This design was run with a modified .lib file in place of the original IHP SG13G2 PDK's. Gate delays, capacitances and power were changed (see the excerpt below), so these are not the results of the original IHP SG13G2. The PDK's .lef, .gds and wire RC files are unchanged.

===== src/rtl/atid_alloc_arbiter.sv =====
// ATB trace-ID allocator: round-robin arbitration among sources, next-fit cursor
// over the legal ATID sequence, skipping IDs currently bound to another source.
module atid_alloc_arbiter #(
    parameter int NUM_SRC = 4,
    parameter int SRC_W   = 2
) (
    input  logic                   clk,
    input  logic                   resetn,
    input  logic [NUM_SRC-1:0]     req,
    input  logic [NUM_SRC-1:0]     rel,
    output logic [NUM_SRC-1:0]     src_bound,
    output logic [NUM_SRC*8-1:0]   src_atid,
    output logic                   gnt_valid,
    output logic [SRC_W-1:0]       gnt_src,
    output logic [7:0]             gnt_atid,
    output logic                   busy
);

    typedef enum logic {IDLE, SEARCH} state_t;

    state_t               state_q, state_d;
    logic [7:0]           cursor_q, cursor_d;
    logic [SRC_W-1:0]     rr_q, rr_d;
    logic [SRC_W-1:0]     win_q, win_d;
    logic [NUM_SRC-1:0]   bound_q, bound_d;
    logic [7:0]           atid_q [NUM_SRC];
    logic [7:0]           atid_d [NUM_SRC];
    logic                 gv_q, gv_d;
    logic [SRC_W-1:0]     gs_q, gs_d;
    logic [7:0]           ga_q, ga_d;

    logic [NUM_SRC-1:0]   elig;
    logic                 found;
    logic [SRC_W-1:0]     pick;
    logic                 cur_free;

    // 0x70..0x7F is reserved and 0x00 means "no ID", so the cursor jumps over them.
    function automatic logic [7:0] next_id(input logic [7:0] c);
        if (c == 8'h6F)      return 8'h80;
        else if (c == 8'hFF) return 8'h01;
        else                 return c + 8'h01;
    endfunction

    function automatic logic [SRC_W-1:0] wrap_add(input logic [SRC_W-1:0] a, input int k);
        int s;
        s = int'(a) + k;
        if (s >= NUM_SRC) s = s - NUM_SRC;
        return SRC_W'(s);
    endfunction

    always_comb begin
        elig  = req & ~bound_q;
        found = 1'b0;
        pick  = '0;
        for (int k = 0; k < NUM_SRC; k++) begin
            if (!found && elig[wrap_add(rr_q, k)]) begin
                found = 1'b1;
                pick  = wrap_add(rr_q, k);
            end
        end
    end

    always_comb begin
        cur_free = 1'b1;
        for (int j = 0; j < NUM_SRC; j++) begin
            if (bound_q[j] && (atid_q[j] == cursor_q)) cur_free = 1'b0;
        end
    end

    always_comb begin
        state_d  = state_q;
        cursor_d = cursor_q;
        rr_d     = rr_q;
        win_d    = win_q;
        bound_d  = bound_q;
        atid_d   = atid_q;
        gv_d     = 1'b0;
        gs_d     = gs_q;
        ga_d     = ga_q;
        case (state_q)
            IDLE: begin
                if (found) begin
                    win_d   = pick;
                    state_d = SEARCH;
                end
            end
            SEARCH: begin
                cursor_d = next_id(cursor_q);
                if (cur_free) begin
                    atid_d[win_q]  = cursor_q;
                    bound_d[win_q] = 1'b1;
                    gv_d           = 1'b1;
                    gs_d           = win_q;
                    ga_d           = cursor_q;
                    rr_d           = wrap_add(win_q, 1);
                    state_d        = IDLE;
                end
            end
            default: state_d = IDLE;
        endcase
        // The winner is unbound, so a release never collides with the grant write.
        for (int i = 0; i < NUM_SRC; i++) begin
            if (rel[i] && bound_q[i]) begin
                bound_d[i] = 1'b0;
                atid_d[i]  = 8'h00;
            end
        end
    end

    always_ff @(posedge clk) begin
        if (!resetn) begin
            state_q  <= IDLE;
            cursor_q <= 8'h01;
            rr_q     <= '0;
            win_q    <= '0;
            bound_q  <= '0;
            gv_q     <= 1'b0;
            gs_q     <= '0;
            ga_q     <= 8'h00;
            for (int i = 0; i < NUM_SRC; i++) atid_q[i] <= 8'h00;
        end else begin
            state_q  <= state_d;
            cursor_q <= cursor_d;
            rr_q     <= rr_d;
            win_q    <= win_d;
            bound_q  <= bound_d;
            gv_q     <= gv_d;
            gs_q     <= gs_d;
            ga_q     <= ga_d;
            for (int i = 0; i < NUM_SRC; i++) atid_q[i] <= atid_d[i];
        end
    end

    for (genvar g = 0; g < NUM_SRC; g++) begin : g_atid
        assign src_atid[8*g +: 8] = atid_q[g];
    end

    assign src_bound = bound_q;
    assign gnt_valid = gv_q;
    assign gnt_src   = gs_q;
    assign gnt_atid  = ga_q;
    assign busy      = (state_q == SEARCH);

endmodule


===== config.mk =====
export PLATFORM = ihp-sg13g2
export DESIGN_NAME = atid_alloc_arbiter
export DESIGN_NICKNAME = d
export VERILOG_FILES = /design/src/rtl/atid_alloc_arbiter.sv
export SDC_FILE = /design/constraint.sdc
export NUM_CORES = 1
export LEC_CHECK = 0
export ABC_AREA = 1
export BUFFER_PORTS_ARGS = -buffer_cell sg13g2_buf_2
export CORE_MARGIN = 35
export CORE_UTILIZATION = 63
export CTS_BUF_LIST = sg13g2_buf_8
export DETAILED_ROUTE_END_ITERATION = 16
export GPL_TIMING_DRIVEN = 0
export LIB_FILES = /design/modified/sg13g2_stdcell_typ_1p20V_25C.lib
export PLACE_DENSITY_LB_ADDON = 0.2
export SETUP_SLACK_MARGIN = 0.4
export SLEW_MARGIN = 20
export SYNTH_ARGS = -nofsm -noshare
export SYNTH_HDL_FRONTEND = slang
export SYNTH_SLANG_ARGS = --single-unit

===== constraint.sdc =====
create_clock -name clk -period 1.8 [get_ports clk]
set_input_delay 0.27 -clock clk [delete_from_list [all_inputs] [get_ports clk]]
set_output_delay 0.27 -clock clk [all_outputs]
set_load 0.02 [all_outputs]

===== ihp-sg13g2_excerpts/config.mk =====
# Excerpt of ihp-sg13g2/config.mk
# A value set with ?= is a default, which the design's own settings replace.
export DONT_USE_CELLS += \
sg13g2_lgcp_1 \
sg13g2_sighold \
sg13g2_slgcp_1 \
sg13g2_dfrbp_2
export IO_PLACER_V ?= Metal2
export IO_PLACER_H ?= Metal3
export CORE_MARGIN ?= 17.5
export PLACE_DENSITY ?= 0.65
export MIN_ROUTING_LAYER    ?= Metal2
export MAX_ROUTING_LAYER    ?= Metal5

===== ihp-sg13g2_excerpts/tech.lef =====
# Excerpt of ihp-sg13g2/lef/sg13g2_tech.lef
LAYER Metal1
  TYPE ROUTING ;
  DIRECTION HORIZONTAL ;
  PITCH 0.42 ;
  WIDTH 0.16 ;
END Metal1
LAYER Metal2
  TYPE ROUTING ;
  DIRECTION VERTICAL ;
  PITCH 0.48 ;
  WIDTH 0.20 ;
END Metal2
LAYER Metal3
  TYPE ROUTING ;
  DIRECTION HORIZONTAL ;
  PITCH 0.42 ;
  WIDTH 0.20 ;
END Metal3
LAYER Metal4
  TYPE ROUTING ;
  DIRECTION VERTICAL ;
  PITCH 0.48 ;
  WIDTH 0.20 ;
END Metal4
LAYER Metal5
  TYPE ROUTING ;
  DIRECTION HORIZONTAL ;
  PITCH 0.42 ;
  WIDTH 0.20 ;
END Metal5
# Excerpt of ihp-sg13g2/lef/sg13g2_stdcell.lef
SITE CoreSite
  CLASS CORE ;
  SIZE 0.48 BY 3.78 ;
END CoreSite

===== ihp-sg13g2_excerpts/setRC.tcl =====
# Excerpt of ihp-sg13g2/setRC.tcl
# kohm/um and pF/um, for estimates until the routed wires are extracted.
set_layer_rc -layer Metal2 -resistance 2.53519E-03 -capacitance 1.69121E-04
set_layer_rc -layer Metal3 -resistance 1.54329E-03 -capacitance 1.82832E-04
set_layer_rc -layer Metal4 -resistance 6.31424E-04 -capacitance 1.66454E-04
set_layer_rc -layer Metal5 -resistance 6.84051E-04 -capacitance 8.57431E-05
set_wire_rc -signal -resistance 2.07259E-03 -capacitance 1.73072E-04
set_wire_rc -clock -resistance 2.48603E-03 -capacitance 1.44812E-04

===== ihp-sg13g2_excerpts/modified/cells.lib =====
/* modified .lib (not the original values) */
/* An excerpt, not the whole library; the values are the modified ones that the flow read. It holds,
   for a selection of cell families, the type with the most total area after synthesis of the first
   run. Some cells of the worst setup path after layout of the first run are included. Delay tables
   are given for some arcs of that path, cut to the rows and columns near its slews and loads. Of an
   arc's conditions, only those that set its delay on the path are kept. The other tables are
   samples, cut to their first index points. Everything else is left out. */
/* /design/modified/sg13g2_stdcell_typ_1p20V_25C.lib (modified) */
library (sg13g2_stdcell_typ_1p20V_25C) {
  delay_model : table_lookup;
  capacitive_load_unit (1,pf);
  leakage_power_unit : "1pW";
  time_unit : "1ns";
  voltage_unit : "1V";
  nom_voltage : 1.2;
  power_lut_template (POWER_7x7ds1) {
    variable_1 : input_transition_time;
    variable_2 : total_output_net_capacitance;
  }
  lu_table_template (TIMING_DELAY_7x7ds1) {
    variable_1 : input_net_transition;
    variable_2 : total_output_net_capacitance;
  }
  power_lut_template (passive_POWER_7x1ds1) {
    variable_1 : input_transition_time;
  }
  cell (sg13g2_a21oi_1) {
    area : 9.072;
    cell_leakage_power : 58.3833;
    pin (Y) {
      direction : "output";
      function : "!((A1*A2)+B1)";
      timing () {
        related_pin : "B1";
        timing_sense : negative_unate;
        timing_type : combinational;
        when : "(A1 * !A2)";
        cell_rise (TIMING_DELAY_7x7ds1) {
          index_1 ("0.0186, 0.0966, 0.174");
          index_2 ("0.001, 0.0234, 0.039");
          values ( \
            "0.0371715, 0.149421, 0.225506", \
            "0.0600383, 0.17902, 0.255314", \
            "0.0739728, 0.207247, 0.284337" \
          );
        }
      }
      internal_power () {
        related_pin : "B1";
        rise_power (POWER_7x7ds1) {
          index_1 ("0.0186, 0.0966");
          index_2 ("0.001, 0.0234");
          values ( \
            "0.00216068, 0.00259179", \
            "0.00210341, 0.00235201" \
          );
        }
      }
    }
    pin (A1) {
      direction : "input";
      capacitance : 0.0029235;
    }
    pin (A2) {
      direction : "input";
      capacitance : 0.00295801;
    }
    pin (B1) {
      direction : "input";
      capacitance : 0.00279194;
    }
  }
  cell (sg13g2_buf_1) {
    area : 7.2576;
    pin (X) {
      direction : "output";
      function : "A";
      timing () {
        related_pin : "A";
        timing_sense : positive_unate;
        timing_type : combinational;
        cell_rise (TIMING_DELAY_7x7ds1) {
          index_1 ("0.0186, 0.0966");
          index_2 ("0.001, 0.0234");
          values ( \
            "0.0477129, 0.110702", \
            "0.0796553, 0.143259" \
          );
        }
      }
    }
    pin (A) {
      direction : "input";
      capacitance : 0.00226339;
    }
  }
  cell (sg13g2_buf_8) {
    area : 23.5872;
    cell_leakage_power : 581.86;
    pin (X) {
      direction : "output";
      function : "A";
    }
    pin (A) {
      direction : "input";
      capacitance : 0.00856578;
    }
  }
  cell (sg13g2_dfrbpq_1) {
    area : 48.9888;
    cell_leakage_power : 428.833;
    pin (Q) {
      direction : "output";
      function : "IQ";
      timing () {
        related_pin : "CLK";
        timing_sense : non_unate;
        timing_type : rising_edge;
        cell_rise (TIMING_DELAY_7x7ds1) {
          index_1 ("0.0186, 0.0966, 0.174");
          index_2 ("0.001, 0.0234");
          values ( \
            "0.146933, 0.208263", \
            "0.18225, 0.24412", \
            "0.206379, 0.268135" \
          );
        }
      }
    }
    pin (CLK) {
      direction : "input";
      capacitance : 0.00329592;
      internal_power () {
        rise_power (passive_POWER_7x1ds1) {
          index_1 ("0.0186, 0.0966");
          values ( \
            "0.0127038, 0.0122596" \
          );
        }
      }
    }
    pin (D) {
      direction : "input";
      capacitance : 0.00168935;
    }
    pin (RESET_B) {
      direction : "input";
      capacitance : 0.00605313;
    }
    ff (IQ,IQN) {
      clear : "RESET_B'";
      clocked_on : "CLK";
      next_state : "D";
    }
  }
  cell (sg13g2_inv_1) {
    area : 5.4432;
    cell_leakage_power : 61.1131;
    pin (Y) {
      direction : "output";
      function : "!(A)";
    }
    pin (A) {
      direction : "input";
      capacitance : 0.00260938;
    }
  }
  cell (sg13g2_inv_8) {
    area : 18.144;
    pin (Y) {
      direction : "output";
      function : "!(A)";
      timing () {
        related_pin : "A";
        timing_sense : negative_unate;
        timing_type : combinational;
        cell_fall (TIMING_DELAY_7x7ds1) {
          index_1 ("0.0186, 0.0966, 0.174");
          index_2 ("0.001, 0.1872, 0.312");
          values ( \
            "0.0125903, 0.0571284, 0.0846453", \
            "0.024557, 0.0931299, 0.123176", \
            "0.0305886, 0.119947, 0.155278" \
          );
        }
      }
    }
    pin (A) {
      direction : "input";
      capacitance : 0.0204301;
    }
  }
  cell (sg13g2_nand2_1) {
    area : 7.2576;
    cell_leakage_power : 47.1224;
    pin (Y) {
      direction : "output";
      function : "!(A*B)";
      internal_power () {
        related_pin : "B";
        rise_power (POWER_7x7ds1) {
          index_1 ("0.0186, 0.0966");
          index_2 ("0.001, 0.0234, 0.039");
          values ( \
            "0.00164961, 0.00177438, 0.00175351", \
            "0.0015206, 0.00165926, 0.00166365" \
          );
        }
      }
    }
    pin (A) {
      direction : "input";
      capacitance : 0.00239532;
    }
    pin (B) {
      direction : "input";
      capacitance : 0.00247184;
    }
  }
  cell (sg13g2_nand2_2) {
    area : 10.8864;
    pin (Y) {
      direction : "output";
      function : "!(A*B)";
      timing () {
        related_pin : "A";
        timing_sense : negative_unate;
        timing_type : combinational;
        cell_rise (TIMING_DELAY_7x7ds1) {
          index_1 ("0.0186, 0.0966, 0.174");
          index_2 ("0.001, 0.0468, 0.078");
          values ( \
            "0.0200359, 0.0849592, 0.127465", \
            "0.0381925, 0.126765, 0.170745", \
            "0.0469653, 0.159704, 0.20889" \
          );
        }
      }
    }
    pin (A) {
      direction : "input";
      capacitance : 0.00464104;
    }
    pin (B) {
      direction : "input";
      capacitance : 0.0047419;
    }
  }
  cell (sg13g2_nor2_1) {
    area : 7.2576;
    cell_leakage_power : 87.0697;
    pin (Y) {
      direction : "output";
      function : "!(A+B)";
      timing () {
        related_pin : "A";
        timing_sense : negative_unate;
        timing_type : combinational;
        cell_rise (TIMING_DELAY_7x7ds1) {
          index_1 ("0.0186, 0.0966");
          index_2 ("0.001, 0.0234");
          values ( \
            "0.0457232, 0.18848", \
            "0.0715156, 0.222404" \
          );
        }
      }
    }
    pin (A) {
      direction : "input";
      capacitance : 0.00349678;
    }
    pin (B) {
      direction : "input";
      capacitance : 0.00335692;
    }
  }
  cell (sg13g2_o21ai_1) {
    area : 9.072;
    cell_leakage_power : 73.4512;
    pin (Y) {
      direction : "output";
      function : "!((A1+A2)*B1)";
      timing () {
        related_pin : "B1";
        timing_sense : negative_unate;
        timing_type : combinational;
        when : "(!A1 * A2)";
        cell_rise (TIMING_DELAY_7x7ds1) {
          index_1 ("0.0966, 0.174");
          index_2 ("0.001, 0.0234");
          values ( \
            "0.0419933, 0.123695", \
            "0.0525103, 0.154098" \
          );
        }
      }
    }
    pin (A1) {
      direction : "input";
      capacitance : 0.00418072;
    }
    pin (A2) {
      direction : "input";
      capacitance : 0.00414234;
    }
    pin (B1) {
      direction : "input";
      capacitance : 0.00397994;
    }
  }
  cell (sg13g2_tiehi) {
    area : 7.2576;
    cell_leakage_power : 50.5175;
    pin (L_HI) {
      direction : "output";
      function : "1";
    }
  }
  cell (sg13g2_xnor2_1) {
    area : 14.5152;
    cell_leakage_power : 183.081;
    pin (Y) {
      direction : "output";
      function : "!(A^B)";
      timing () {
        related_pin : "A";
        timing_sense : non_unate;
        timing_type : combinational;
        cell_rise (TIMING_DELAY_7x7ds1) {
          index_1 ("0.0186, 0.0966, 0.174");
          index_2 ("0.001, 0.0234, 0.039");
          values ( \
            "0.0707149, 0.24234, 0.359251", \
            "0.106519, 0.284158, 0.401543", \
            "0.128761, 0.320277, 0.438676" \
          );
        }
      }
    }
    pin (A) {
      direction : "input";
      capacitance : 0.00607153;
    }
    pin (B) {
      direction : "input";
      capacitance : 0.00549537;
    }
  }
}

Results with the modified .lib:
Cells and area after synthesis of the first run, for the excerpt's cell types:

Instances and area
* dfrbpq_1: number 60, area of all instances 2939.3 um2
* nand2_1: number 127, area of all instances 921.7 um2
* a21oi_1: number 50, area of all instances 453.6 um2
* inv_1: number 52, area of all instances 283.0 um2
* o21ai_1: number 21, area of all instances 190.5 um2
* buf_8: number 5, area of all instances 117.9 um2
* nor2_1: number 13, area of all instances 94.3 um2
* buf_1: number 12, area of all instances 87.1 um2
* xnor2_1: number 4, area of all instances 58.1 um2
* inv_8: number 2, area of all instances 36.3 um2
* nand2_2: number 3, area of all instances 32.7 um2
* tiehi: number 1, area of all instances 7.3 um2
* other types (15): number 116, area of all instances 1175.7 um2
* total: number 466, area of all instances 6397.6 um2

Cell delays on the worst setup path of the routed design of the first run:

With extracted wires. A load is pins plus wire; the timer also models wire resistance, so a delay can differ from the table's value at that load.

* kind: register -> register
* launch clock arrival: 0.2189 ns

Arcs
* dfrbpq_1: arc CLK to Q, edges rise to rise, wire delay to the input 0.0000 ns, slew at the input 0.0298 ns, output load 0.0168 pF, cell delay 0.1951 ns, arrival at the output 0.4140 ns
* buf_8: arc A to X, edges rise to rise, wire delay to the input 0.0004 ns, slew at the input 0.0716 ns, output load 0.0401 pF, cell delay 0.0928 ns, arrival at the output 0.5072 ns
* buf_8: arc A to X, edges rise to rise, wire delay to the input 0.0004 ns, slew at the input 0.0328 ns, output load 0.0614 pF, cell delay 0.0828 ns, arrival at the output 0.5904 ns
* inv_8: arc A to Y, edges rise to fall, wire delay to the input 0.0005 ns, slew at the input 0.0409 ns, output load 0.0392 pF, cell delay 0.0262 ns, arrival at the output 0.6171 ns
* nand2_1: arc A to Y, edges fall to rise, wire delay to the input 0.0006 ns, slew at the input 0.0191 ns, output load 0.0071 pF, cell delay 0.0395 ns, arrival at the output 0.6572 ns
* nand3_1: arc B to Y, edges rise to fall, wire delay to the input 0.0001 ns, slew at the input 0.0494 ns, output load 0.0054 pF, cell delay 0.0888 ns, arrival at the output 0.7461 ns
* a21oi_1: arc B1 to Y, edges fall to rise, wire delay to the input 0.0000 ns, slew at the input 0.0676 ns, output load 0.0065 pF, cell delay 0.0802 ns, arrival at the output 0.8264 ns
* nand3_1: arc C to Y, edges rise to fall, wire delay to the input 0.0001 ns, slew at the input 0.0709 ns, output load 0.0231 pF, cell delay 0.2071 ns, arrival at the output 1.0335 ns
* nand2_2: arc B to Y, edges fall to rise, wire delay to the input 0.0007 ns, slew at the input 0.2031 ns, output load 0.0104 pF, cell delay 0.0859 ns, arrival at the output 1.1201 ns
* inv_2: arc A to Y, edges rise to fall, wire delay to the input 0.0001 ns, slew at the input 0.0632 ns, output load 0.0213 pF, cell delay 0.0459 ns, arrival at the output 1.1661 ns
* nand2_2: arc A to Y, edges fall to rise, wire delay to the input 0.0002 ns, slew at the input 0.0361 ns, output load 0.0352 pF, cell delay 0.0762 ns, arrival at the output 1.2425 ns
* buf_8: arc A to X, edges rise to rise, wire delay to the input 0.0008 ns, slew at the input 0.0862 ns, output load 0.0242 pF, cell delay 0.0938 ns, arrival at the output 1.3370 ns
* buf_1: arc A to X, edges rise to rise, wire delay to the input 0.0001 ns, slew at the input 0.0269 ns, output load 0.0125 pF, cell delay 0.0835 ns, arrival at the output 1.4207 ns
* nand3_1: arc A to Y, edges rise to fall, wire delay to the input 0.0002 ns, slew at the input 0.0569 ns, output load 0.0109 pF, cell delay 0.1168 ns, arrival at the output 1.5377 ns
* o21ai_1: arc B1 to Y, edges fall to rise, wire delay to the input 0.0002 ns, slew at the input 0.1113 ns, output load 0.0112 pF, cell delay 0.0827 ns, arrival at the output 1.6206 ns

* data arrival time: 1.6208 ns
* data required time: 1.8755 ns
* setup slack: 0.2547 ns

Results with the modified .lib:
==> results of run 1 <==
==> sequential cells by signal (all words and copies together) (netlist names) <==
register,flops
src_atid,32
cursor_q,8
gnt_atid,8
src_bound,4
gnt_src,2
rr_q,2
win_q,2
busy,1
gnt_valid,1
==> per-layer routing <==
| metal | GRT usage (%) | routed length [um] | up-vias |
|---|---|---|---|
| Metal4 | 0.4883 | 3948 | 40 |
| Metal3 | 11.40 | 7983 | 538 |
| Metal5 | 0 | 204 | - |
| Metal2 | 20.32 | 9413 | 1976 |
| Metal1 | - | - | 1886 |
==> repair_timing <==
action                     in CTS  in global routing
pin swaps                       5                 28
gates resized for setup        45                 94
setup buffers                   2                 16
setup endpoints to repair      45                 45
==> through the flow <==
step	setup slack, ns	area, um2	power [mW]
6_report	0.2547	8909	3.867
5_1_grt	0.2301	8909	3.954
4_1_cts	0.3814	8201	3.673
3_5_place_dp	0.1173	7582	2.763
3_3_place_gp	0.5197	7343	2.706
2_1_floorplan	0.7356	6826	2.571
==> critical path: cells and delay by family, from the launching register on <==
family | cells | cell delay, ns
buf+inv | 6 | 0.42
simple gates | 6 | 0.63
flops | 1 | 0.20
compound gates | 2 | 0.16
==> cells by family (layout without fill, tap and decap cells) <==
kind of cell           count (synthesis)  after routing
flip-flops                            60             60
XOR/XNOR                               4              4
other                                  1             60
AO/OA/AOI/OAI                         78             78
AND/OR/NAND/NOR                      236            236
buffers and inverters                 87            216
==> worst min path at each step <==
stage | startpoint | end | slack [ns] | cells after the start
floorplan | rr_q[1] | rr_q[1] | 0.28 | 2
global placement | gnt_atid[5] | gnt_atid[5] | 0.26 | 2
detailed placement | gnt_atid[1] | gnt_atid[1] | 0.27 | 2
CTS | gnt_atid[1] | gnt_atid[1] | 0.27 | 2
global route | gnt_atid[3] | gnt_atid[3] | 0.30 | 2
finish | gnt_atid[3] | gnt_atid[3] | 0.28 | 2
==> cell usage after synthesis (3+ instances only) <==
cell type	instances	share of area, %
xnor2_1	4	0.91
buf_2	7	0.99
nand4_1	34	5.8
o21ai_1	21	3.0
nor2_1	13	1.5
nand3_1	36	5.1
nand2b_1	16	2.3
nand2_1	127	14
inv_1	52	4.4
buf_8	5	1.8
a21o_1	6	1.2
buf_4	4	0.91
inv_2	3	0.34
dfrbpq_1	60	46
buf_1	12	1.4
nand2_2	3	0.51
a21oi_1	50	7.1
==> power groups by stage <==
stage	clock [mW]	sequential [mW]	combinational, mW
5_1_grt	0.953	2.24	0.762
3_5_place_dp	0	2.24	0.519
3_3_place_gp	0	2.24	0.466
4_1_cts	0.884	2.23	0.561
2_1_floorplan	0	2.26	0.310
6_report	0.911	2.24	0.721
==> final cells by class <==
| type | instances | area (um2) |
|---|---|---|
| sequential | 60 | 2947 |
| multi-input combinational | 318 | 2988 |
| inverter | 59 | 415.5 |
| fill | 186 | 571.5 |
| timing repair buffer | 108 | 1303 |
| clock inverter | 4 | 21.77 |
| buffer | 28 | 397.4 |
| tie | 60 | 435.5 |
| clock buffer | 17 | 401.0 |
==> impl_results.md, run 1 <==
- Final setup fails: 0
- Tmin final: between 1.5 and 2 ns
- VDD IR max: 0.004771 V
- Crit path from: cursor_q[2]
- RSZ-0062 raised after global routing: true
- Power Internal: roughly 2.9 mW
- Path category of the worst min-delay check: reg -> reg
- Synthesis-to-finish area growth: 39.25%
- Setup crit start kind: flop
- Number of antenna violations at the first check in global routing: 0
- ANT nets after route: 0
- Worst R2R Path Depth: 14
- Htree depth: 4
- Via/cell ratio: 6.789
- Synthesized cell area: 6398 um2
- Critical path, cell by cell: buf_8 > buf_8 > inv_8 > nand2_1 > nand3_1 > a21oi_1 > nand3_1 > nand2_2 > inv_2 > nand2_2 > buf_8 > buf_1 > nand3_1 > o21ai_1
- # diodes: 0
- Worst slew pin tran: between 0.2 and 0.3 ns
- CTS buffer count: 17
- PwrDens: 434.1 nW/um2
- TritonCTS clock tree: built
- Max-fanout violation count: 1
- DRT iter0 DRCs: between 500 and 600
- Die width: 170.8 um
- Multiplexer share of the synthesized area: 0%
- Wire per inst: 32.95 um
- Pins Over Slew Limit: 0
- Max-slew headroom: between 80% and 90%
- Routability cong.: between 0.5 and 0.6
- Placed cells: 615
- Final Core Density: 93.97%
- DRC Markers: 0
- Starting Density: approximately 67%
- Synth cell types: 27
- Post-synthesis xor/xnor area fraction: less than 1%
- Synth warn: 1
- Combinational Power Share: between 10% and 20%
- Sequential-to-total area share from yosys stat: a little under half
- Total clock sinks: 60
- P_sw: around 0.99 mW
- Post-layout nets: between 600 and 700
- FF+latch count, synth: 60
- Row count: 25
- Worst reg-to-reg setup slack: 0.25 ns
- Final Skew: about 0.01 ns
- First-pass GRT wire length: 25.29 mm
- Commonest non-fill, non-tap cell in the layout: nand2_1
- Primary FF master, synth: dfrbpq_1
- Largest net degree at the start of global routing: 17
- Vias in the first global route: about 3600
- Via count: 4440
- Delay of the slowest cell on the worst path: around 0.21 ns
- Seq pwr share: between 50% and 60%
- Tapcell Cnt: 0
- Fraction of layout cells with a size suffix above 1: between 20% and 30%
- Avg Inst Size Synth: 13.73 um2
- Max Buffers Root-to-Sink: 2
- P_leak: approximately 110 nW
- Reg2reg start: cursor_q[2]
- Clk slew on worst S/H paths: roughly 0.03 ns
- Status: finished with violations
- Hold WS: around 0.28 ns
- Crit path arrival time: about 1.6 ns
- Drt total wl: approximately 22 mm
- Worst Path Required: around 1.9 ns
- RR Endpoint: gnt_atid[0]
- Largest family of logic cells by synthesized area: simple AND/OR/NAND/NOR gates
- Post-synthesis compound-gate area fraction: a little under an eighth
- Gr ovfl total: 0
- DR pass1 iterations: 5
- Final TNS setup: 0 ns
- Hold_buf cts: 0
- Critical-path top delay cell: nand3_1
- Worst setup path class: reg -> reg
- Simple-Gate Fraction of Synth Area: 30.77%
- Post-synthesis cell count: about 470
- Area of the die: approximately 29000 um2
- IO buf count: 57
- HPWL after DPL: ~13 mm
- CP max FO: 8
- Max Cap Violations: 0
- Gr usage total: about 8%
- CTS Root Cell: buf_8
- Failing checks: fanout limit
- Final Non-Filler Cells: approximately 650
- Worst setup endpoint: gnt_atid[0]
- Most frequent cells in the layout: 94 x nand2_1, 68 x buf_2, 60 x tiehi
- Max frequency: 647.1 MHz
- Io pins: 58
- Worst skew pair latency: around 0.22 ns
- Crit share post-route: 85.85%
- CP endpoint kind: flop
- Clock power share: a little under a quarter
- Hold Vio Cnt, Final: 0
- Core area: roughly 9500 um2
- Sw frac: about a quarter
- Die height: ~170 um
Note: power is estimated with default switching activity, not from simulation.
==> run 2: changes to the inputs <==
--- a/config.mk
+++ b/config.mk
@@ -14,5 +14,5 @@
 export GPL_TIMING_DRIVEN = 0
 export LIB_FILES = /design/modified/sg13g2_stdcell_typ_1p20V_25C.lib
-export PLACE_DENSITY_LB_ADDON = 0.2
+export PLACE_DENSITY_LB_ADDON = 0.3
 export SETUP_SLACK_MARGIN = 0.4
 export SLEW_MARGIN = 20
==> constraint.sdc (replaced) <==
create_clock -name clk -period 1.8 [get_ports clk]
set_input_delay 0.18 -clock clk [delete_from_list [all_inputs] [get_ports clk]]
set_output_delay 0.18 -clock clk [all_outputs]
set_load 0.02 [all_outputs]
Results with the modified .lib:
==> run 2 against run 1 <==
The flow still finishes with violations (fanout limit). Hold slack worse by 0.048 ns. Register-to-register slack got worse by 0.098 ns. Combinational power up 4.7%. Setup slack worse by 0.098 ns. Sequential power about the same. Largest power group unchanged. Highest routed layer unchanged.
==> impl_results.md, run 2 (synthesis results as in run 1) <==
- Placed cells: between 600 and 700
- Die width: approximately 170 um
- Pins Over Slew Limit: 0
- Worst Path Required: between 1.5 and 2 ns
- CTS buffer count: 17
- Metal4 wire length: 4.312 mm
- Metal3 WL: roughly 8.6 mm
- Worst hold start: rel[0]
- Gr usage total: under 10%
- Row count: 25
- DR pass1 iterations: 5
- Max Cap Violations: 0
- ANT nets after route: 0
- Vias in the first global route: ~3700
- Hold Vio Cnt, Final: 0
- Max-slew headroom: between 90 and 100%
- Max frequency: a little over 600 MHz
- Design area: 8994 um2
- Hold_buf cts: 0
- Register Area: around 2900 um2
- DRC Markers: 0
- Status: finished with violations
- Top layer in use: Metal5
- Worst setup path class: reg -> reg
- PwrDens: between 400 and 500 nW/um2
- Gr ovfl total: 0
- Most frequent cells in the layout: 103 x nand2_1, 70 x buf_2, 60 x tiehi
- Path category of the worst min-delay check: in -> reg
- HPWL after DPL: 12.64 mm
- CP endpoint kind: flop
- CP max FO: 8
- # diodes: 0
- Htree depth: 4
- Largest net degree at the start of global routing: 17
- Metal2 WL: 9.409 mm
- Total clock sinks: 60
- First-pass GRT wire length: around 27 mm
- VDD IR max: around 0.0058 V
- Post-layout nets: between 600 and 700
- Worst slew pin tran: roughly 0.22 ns
- Failing checks: fanout limit
- Setup crit start kind: flop
- Crit path arrival time: between 1.5 and 2 ns
- Final TNS setup: 0 ns
- RSZ-0062 raised after global routing: true
- Worst skew pair latency: about 0.22 ns
- Synthesis-to-finish area growth: 40.58%
- Wire per inst: between 30 and 40 um
- Crit path from: cursor_q[2]
- Pwr Total: between 3 and 4 mW
- CTS Root Cell: buf_8
- Multi-input gate area: approximately 2900 um2
- Final setup fails: 0
- Drt total wl: 22.74 mm
- Routability cong.: 0.5123
- Area of the die: between 20000 and 30000 um2
- Final Skew: 0.005949 ns
- TritonCTS clock tree: built
- Fillers: 160
- Starting Density: 67.48%
- Die height: 170.8 um
- DRT iter0 DRCs: 653
- Max reg flops: 32
- Via count: roughly 4700
- Max Buffers Root-to-Sink: 2
- Number of antenna violations at the first check in global routing: 0
- Max-fanout violation count: 1
- Crit share post-route: roughly nine tenths
- Reg2reg start: cursor_q[2]
- Io pins: 58
- Tapcell Cnt: 0
- P_leak: ~110 nW
- Core area: 9480 um2
- Final Non-Filler Cells: approximately 660
- Dpl cell area: 7582 um2
- IO buf count: 57
- Commonest non-fill, non-tap cell in the layout: nand2_1
- Via/cell ratio: approximately 7.0
- Tmin final: 1.643 ns
- Clk slew on worst S/H paths: about 0.030 ns
- Fraction of layout cells with a size suffix above 1: between 20% and 30%
run 2: changes by cell type in the layout (fill, tap and decap cells not counted), sizes merged:
cell,change
buf,+10
run 2: what timing repair did:
action | 4_1_cts | 5_1_grt
resized for setup | 50 | 80
endpoints found under the setup margin | 45 | 47
setup buffers | 2 | 26
pin swaps | 4 | 23
run 2: area by class of cell:
type                    instances  area share, %
plain buffers                  28          4.257
clock buffers                  17          4.458
clock inverters                 4         0.2421
inverters                      59          4.479
multi-input cells             318          32.38
flip-flops and latches         60          32.74
tie cells                      60          4.842
repair buffers                118          16.60
run 2: metrics by stage:
stage	setup WS [ns]	hold WS (ns)	utilization [%]
finish	0.1568	0.2319	94.87
detailed placement	0.1003	0.2664	79.98
global placement	0.5337	0.2638	77.45
global route	0.1336	0.2274	94.87
CTS	0.3752	0.2104	86.68
floorplan	0.7356	0.2782	-
run 2: per-layer routing:
layer	vias to the layer above	global-route usage (%)
Metal5	-	0
Metal3	585	12.02
Metal2	2115	20.80
Metal1	1911	-
Metal4	55	0.9918
run 2: path summary, 6_finish.rpt:
kind                            slack (ns)     endpoint  cells past startpoint
worst max-delay path                  0.16  src_atid[1]                     16
worst min-delay path                  0.23  src_atid[0]                      4
worst max register to register        0.16  src_atid[1]                     16
worst min register to register        0.28  gnt_atid[5]                      2
run 2: power by group:
group | internal [mW] | switching, mW
logic | 0.238 | 0.517
clock network | 0.459 | 0.445
registers | 2.19 | 0.0437
run 2: worst max-delay path, cell delays in order, from the launching register on:
cell      delay, ns
dfrbpq_1       0.18
buf_8          0.09
buf_16         0.07
inv_8          0.02
nand2_1        0.04
nand3_1        0.14
nor2b_1        0.18
nand3_1        0.17
nand2_2        0.07
nor2b_2        0.06
buf_8          0.09
buf_8          0.07
nand3_1        0.04
buf_2          0.10
buf_8          0.09
nand2_1        0.07
a21oi_2        0.05
==> run 3: changes to the inputs <==
Settings changed: CORE_MARGIN 35 to 20, CORE_UTILIZATION 63 to 62, CTS_BUF_LIST sg13g2_buf_8 to unset.
Results with the modified .lib:
==> run 3 against run 2 <==
The flow still finishes with violations (fanout limit). Combinational power decreased by 9.1%. Clock power increased by 3.1%. Sequential share of layout area increased by 1.0 points. Total power decreased by 1.1%. Hold slack got worse by 0.12 ns. Non-clock buffer count decreased by 12. Critical path depth decreased by 1. Routed wire length decreased by 17%. Register-to-register slack improved by 0.11 ns. Global-route usage increased by 2.8 points. Critical path type unchanged. Largest cell class unchanged.
==> impl_results.md, run 3 (synthesis results as in run 1) <==
- Critical-path top delay cell: dfrbpq_2
- Most frequent cells in the layout: 106 x nand2_1, 71 x buf_2, 60 x tiehi
- Max reg flops: 32
- Io pins: 58
- Largest net degree at the start of global routing: 17
- CTS buffer count: 17
- VDD IR max: a little under 0.007 V
- Design area: between 8000 and 9000 um2
- Metal3 WL: ~7.5 mm
- Worst setup path class: reg -> reg
- First-pass GRT wire length: roughly 24 mm
- Fraction of layout cells with a size suffix above 1: between 20% and 30%
- Crit path arrival time: roughly 1.7 ns
- ANT nets after route: 0
- Metal2 WL: approximately 8.5 mm
- Total clock sinks: 60
- CP max FO: 8
- Vias in the first global route: between 3000 and 4000
- Final setup fails: 0
- Failing checks: fanout limit
- Placed cells: just over 600
- Worst skew pair latency: 0.32 ns
- Final Non-Filler Cells: between 600 and 700
- P_leak: 129.1 nW
- Hold Vio Cnt, Final: 0
- Tmin final: approximately 1.5 ns
- Metal4 wire length: between 2 and 3 mm
- Clock power share: between 20 and 25%
- Row count: 26
- Die width: between 100 and 150 um
- IO buf count: 57
- Post-layout nets: 660
- Hold_buf cts: 0
- Pins Over Slew Limit: 0
- Gr usage total: 10.96%
- Pwr Total: 3.851 mW
- Core area: 9954 um2
- Synthesis-to-finish area growth: 36.61%
- Area of the die: between 20000 and 25000 um2
- Wire per inst: 28.94 um
- Setup crit start kind: flop
- Status: finished with violations
- Max-fanout violation count: 1
- Gr ovfl total: 0
- Final TNS setup: 0 ns
- # diodes: 0
- Max frequency: 653.5 MHz
- Worst slew pin tran: roughly 0.24 ns
- CP endpoint kind: flop
- Worst Path Required: around 2.0 ns
- Seq pwr share: slightly below 60%
- Via count: 4271
- Routability cong.: around 0.49
- Delay of the slowest cell on the worst path: 0.18 ns
- Most used cell, CP: buf_8
- Critical path, cell by cell: buf_8 > buf_16 > nand2_2 > nand2_2 > inv_1 > nand2_1 > nor2_1 > nand3_1 > nor2b_2 > buf_8 > nand2_2 > buf_8 > buf_8 > nand3_1 > o21ai_1
- Clk slew on worst S/H paths: ~0.030 ns
- Fillers: roughly 290
- Commonest non-fill, non-tap cell in the layout: nand2_1
- TritonCTS clock tree: built
- Max Cap Violations: 0
- Number of antenna violations at the first check in global routing: 0
- Tapcell Cnt: 0
- DRT iter0 DRCs: 577
- DRC Markers: 0
- CTS Root Cell: buf_4
- Max-slew headroom: 90.52%
- Htree depth: 4
- Combinational Power Share: approximately 18%
- Register Area: roughly 3000 um2
- P_sw: between 0.9 and 1 mW
- Starting Density: 64.27%
- Dpl cell area: 7582 um2
- Via/cell ratio: 6.551
- Power Internal: approximately 2.9 mW
- Path category of the worst min-delay check: in -> reg
- Die height: 141.6 um
- Multi-input gate area: between 2000 and 3000 um2
- PwrDens: approximately 440 nW/um2
- Crit share post-route: 85.02%
- Max Buffers Root-to-Sink: 2
- Sw frac: 24.61%
- RSZ-0062 raised after global routing: true
- HPWL after DPL: around 12 mm
- Final Skew: 0.005468 ns
- DR pass1 iterations: 5
- Drt total wl: 18.87 mm
-- run 3: routing by layer --
metal   share of wire (%)  GRT usage (%)  vias up
Metal1                  -              -     1888
Metal2                 45          27.97     1949
Metal3                 40          16.18      428
Metal4                 15          1.325        6
Metal5               0.12              0        -
-- run 3: through the flow --
stage	util (%)	worst slack (ns)	hold slack [ns]
after floorplan	-	0.7356	0.2782
after global placement	73.77	0.5408	0.2648
after detailed placement	76.18	0.06680	0.2671
after global routing	87.81	0.1846	0.09493
final	87.81	0.2697	0.1113
after CTS	82.74	0.3896	0.09801
-- run 3: layout make-up --
cell class / count / share of cell area, %
inverters: 59 / 4.567
multi-input cells: 318 / 32.68
flip-flops and latches: 60 / 33.78
plain buffers: 28 / 4.256
repair buffers: 106 / 14.59
tie cells: 60 / 4.982
clock buffers: 21 / 5.148
-- run 3: critical path, delay by kind of cell (launching register included) --
| kind | cells | cell delay, ns |
|---|---|---|
| AOI/OAI and AO/OA | 1 | 0.07 |
| and+or+nand+nor | 8 | 0.71 |
| buffers and inverters | 6 | 0.44 |
| DFF | 1 | 0.18 |
-- run 3: final timing paths --
check | start | to | slack [ns] | depth (start not counted)
worst max register to register | cursor_q[6] | gnt_atid[7] | 0.27 | 15
worst max-delay path | cursor_q[6] | gnt_atid[7] | 0.27 | 15
worst min-delay path | rel[3] | src_atid[24] | 0.11 | 4
worst min register to register | gnt_atid[2] | gnt_atid[2] | 0.27 | 2
-- run 3: power by group through the flow --
stage          clock [mW]  sequential [mW]  combinational (mW)
3_3_place_gp            0             2.24               0.463
6_report            0.932             2.23               0.686
5_1_grt             0.985             2.24               0.728
2_1_floorplan           0             2.26               0.310
4_1_cts             0.915             2.23               0.555
3_5_place_dp            0             2.25               0.517
-- run 3: timing repair --
item / in CTS / in global routing
pin swaps: 3 / 19
setup endpoints to repair: 50 / 48
resized for setup: 45 / 63
endpoints found under the hold margin: 0 / 0
setup buffers: 4 / 12
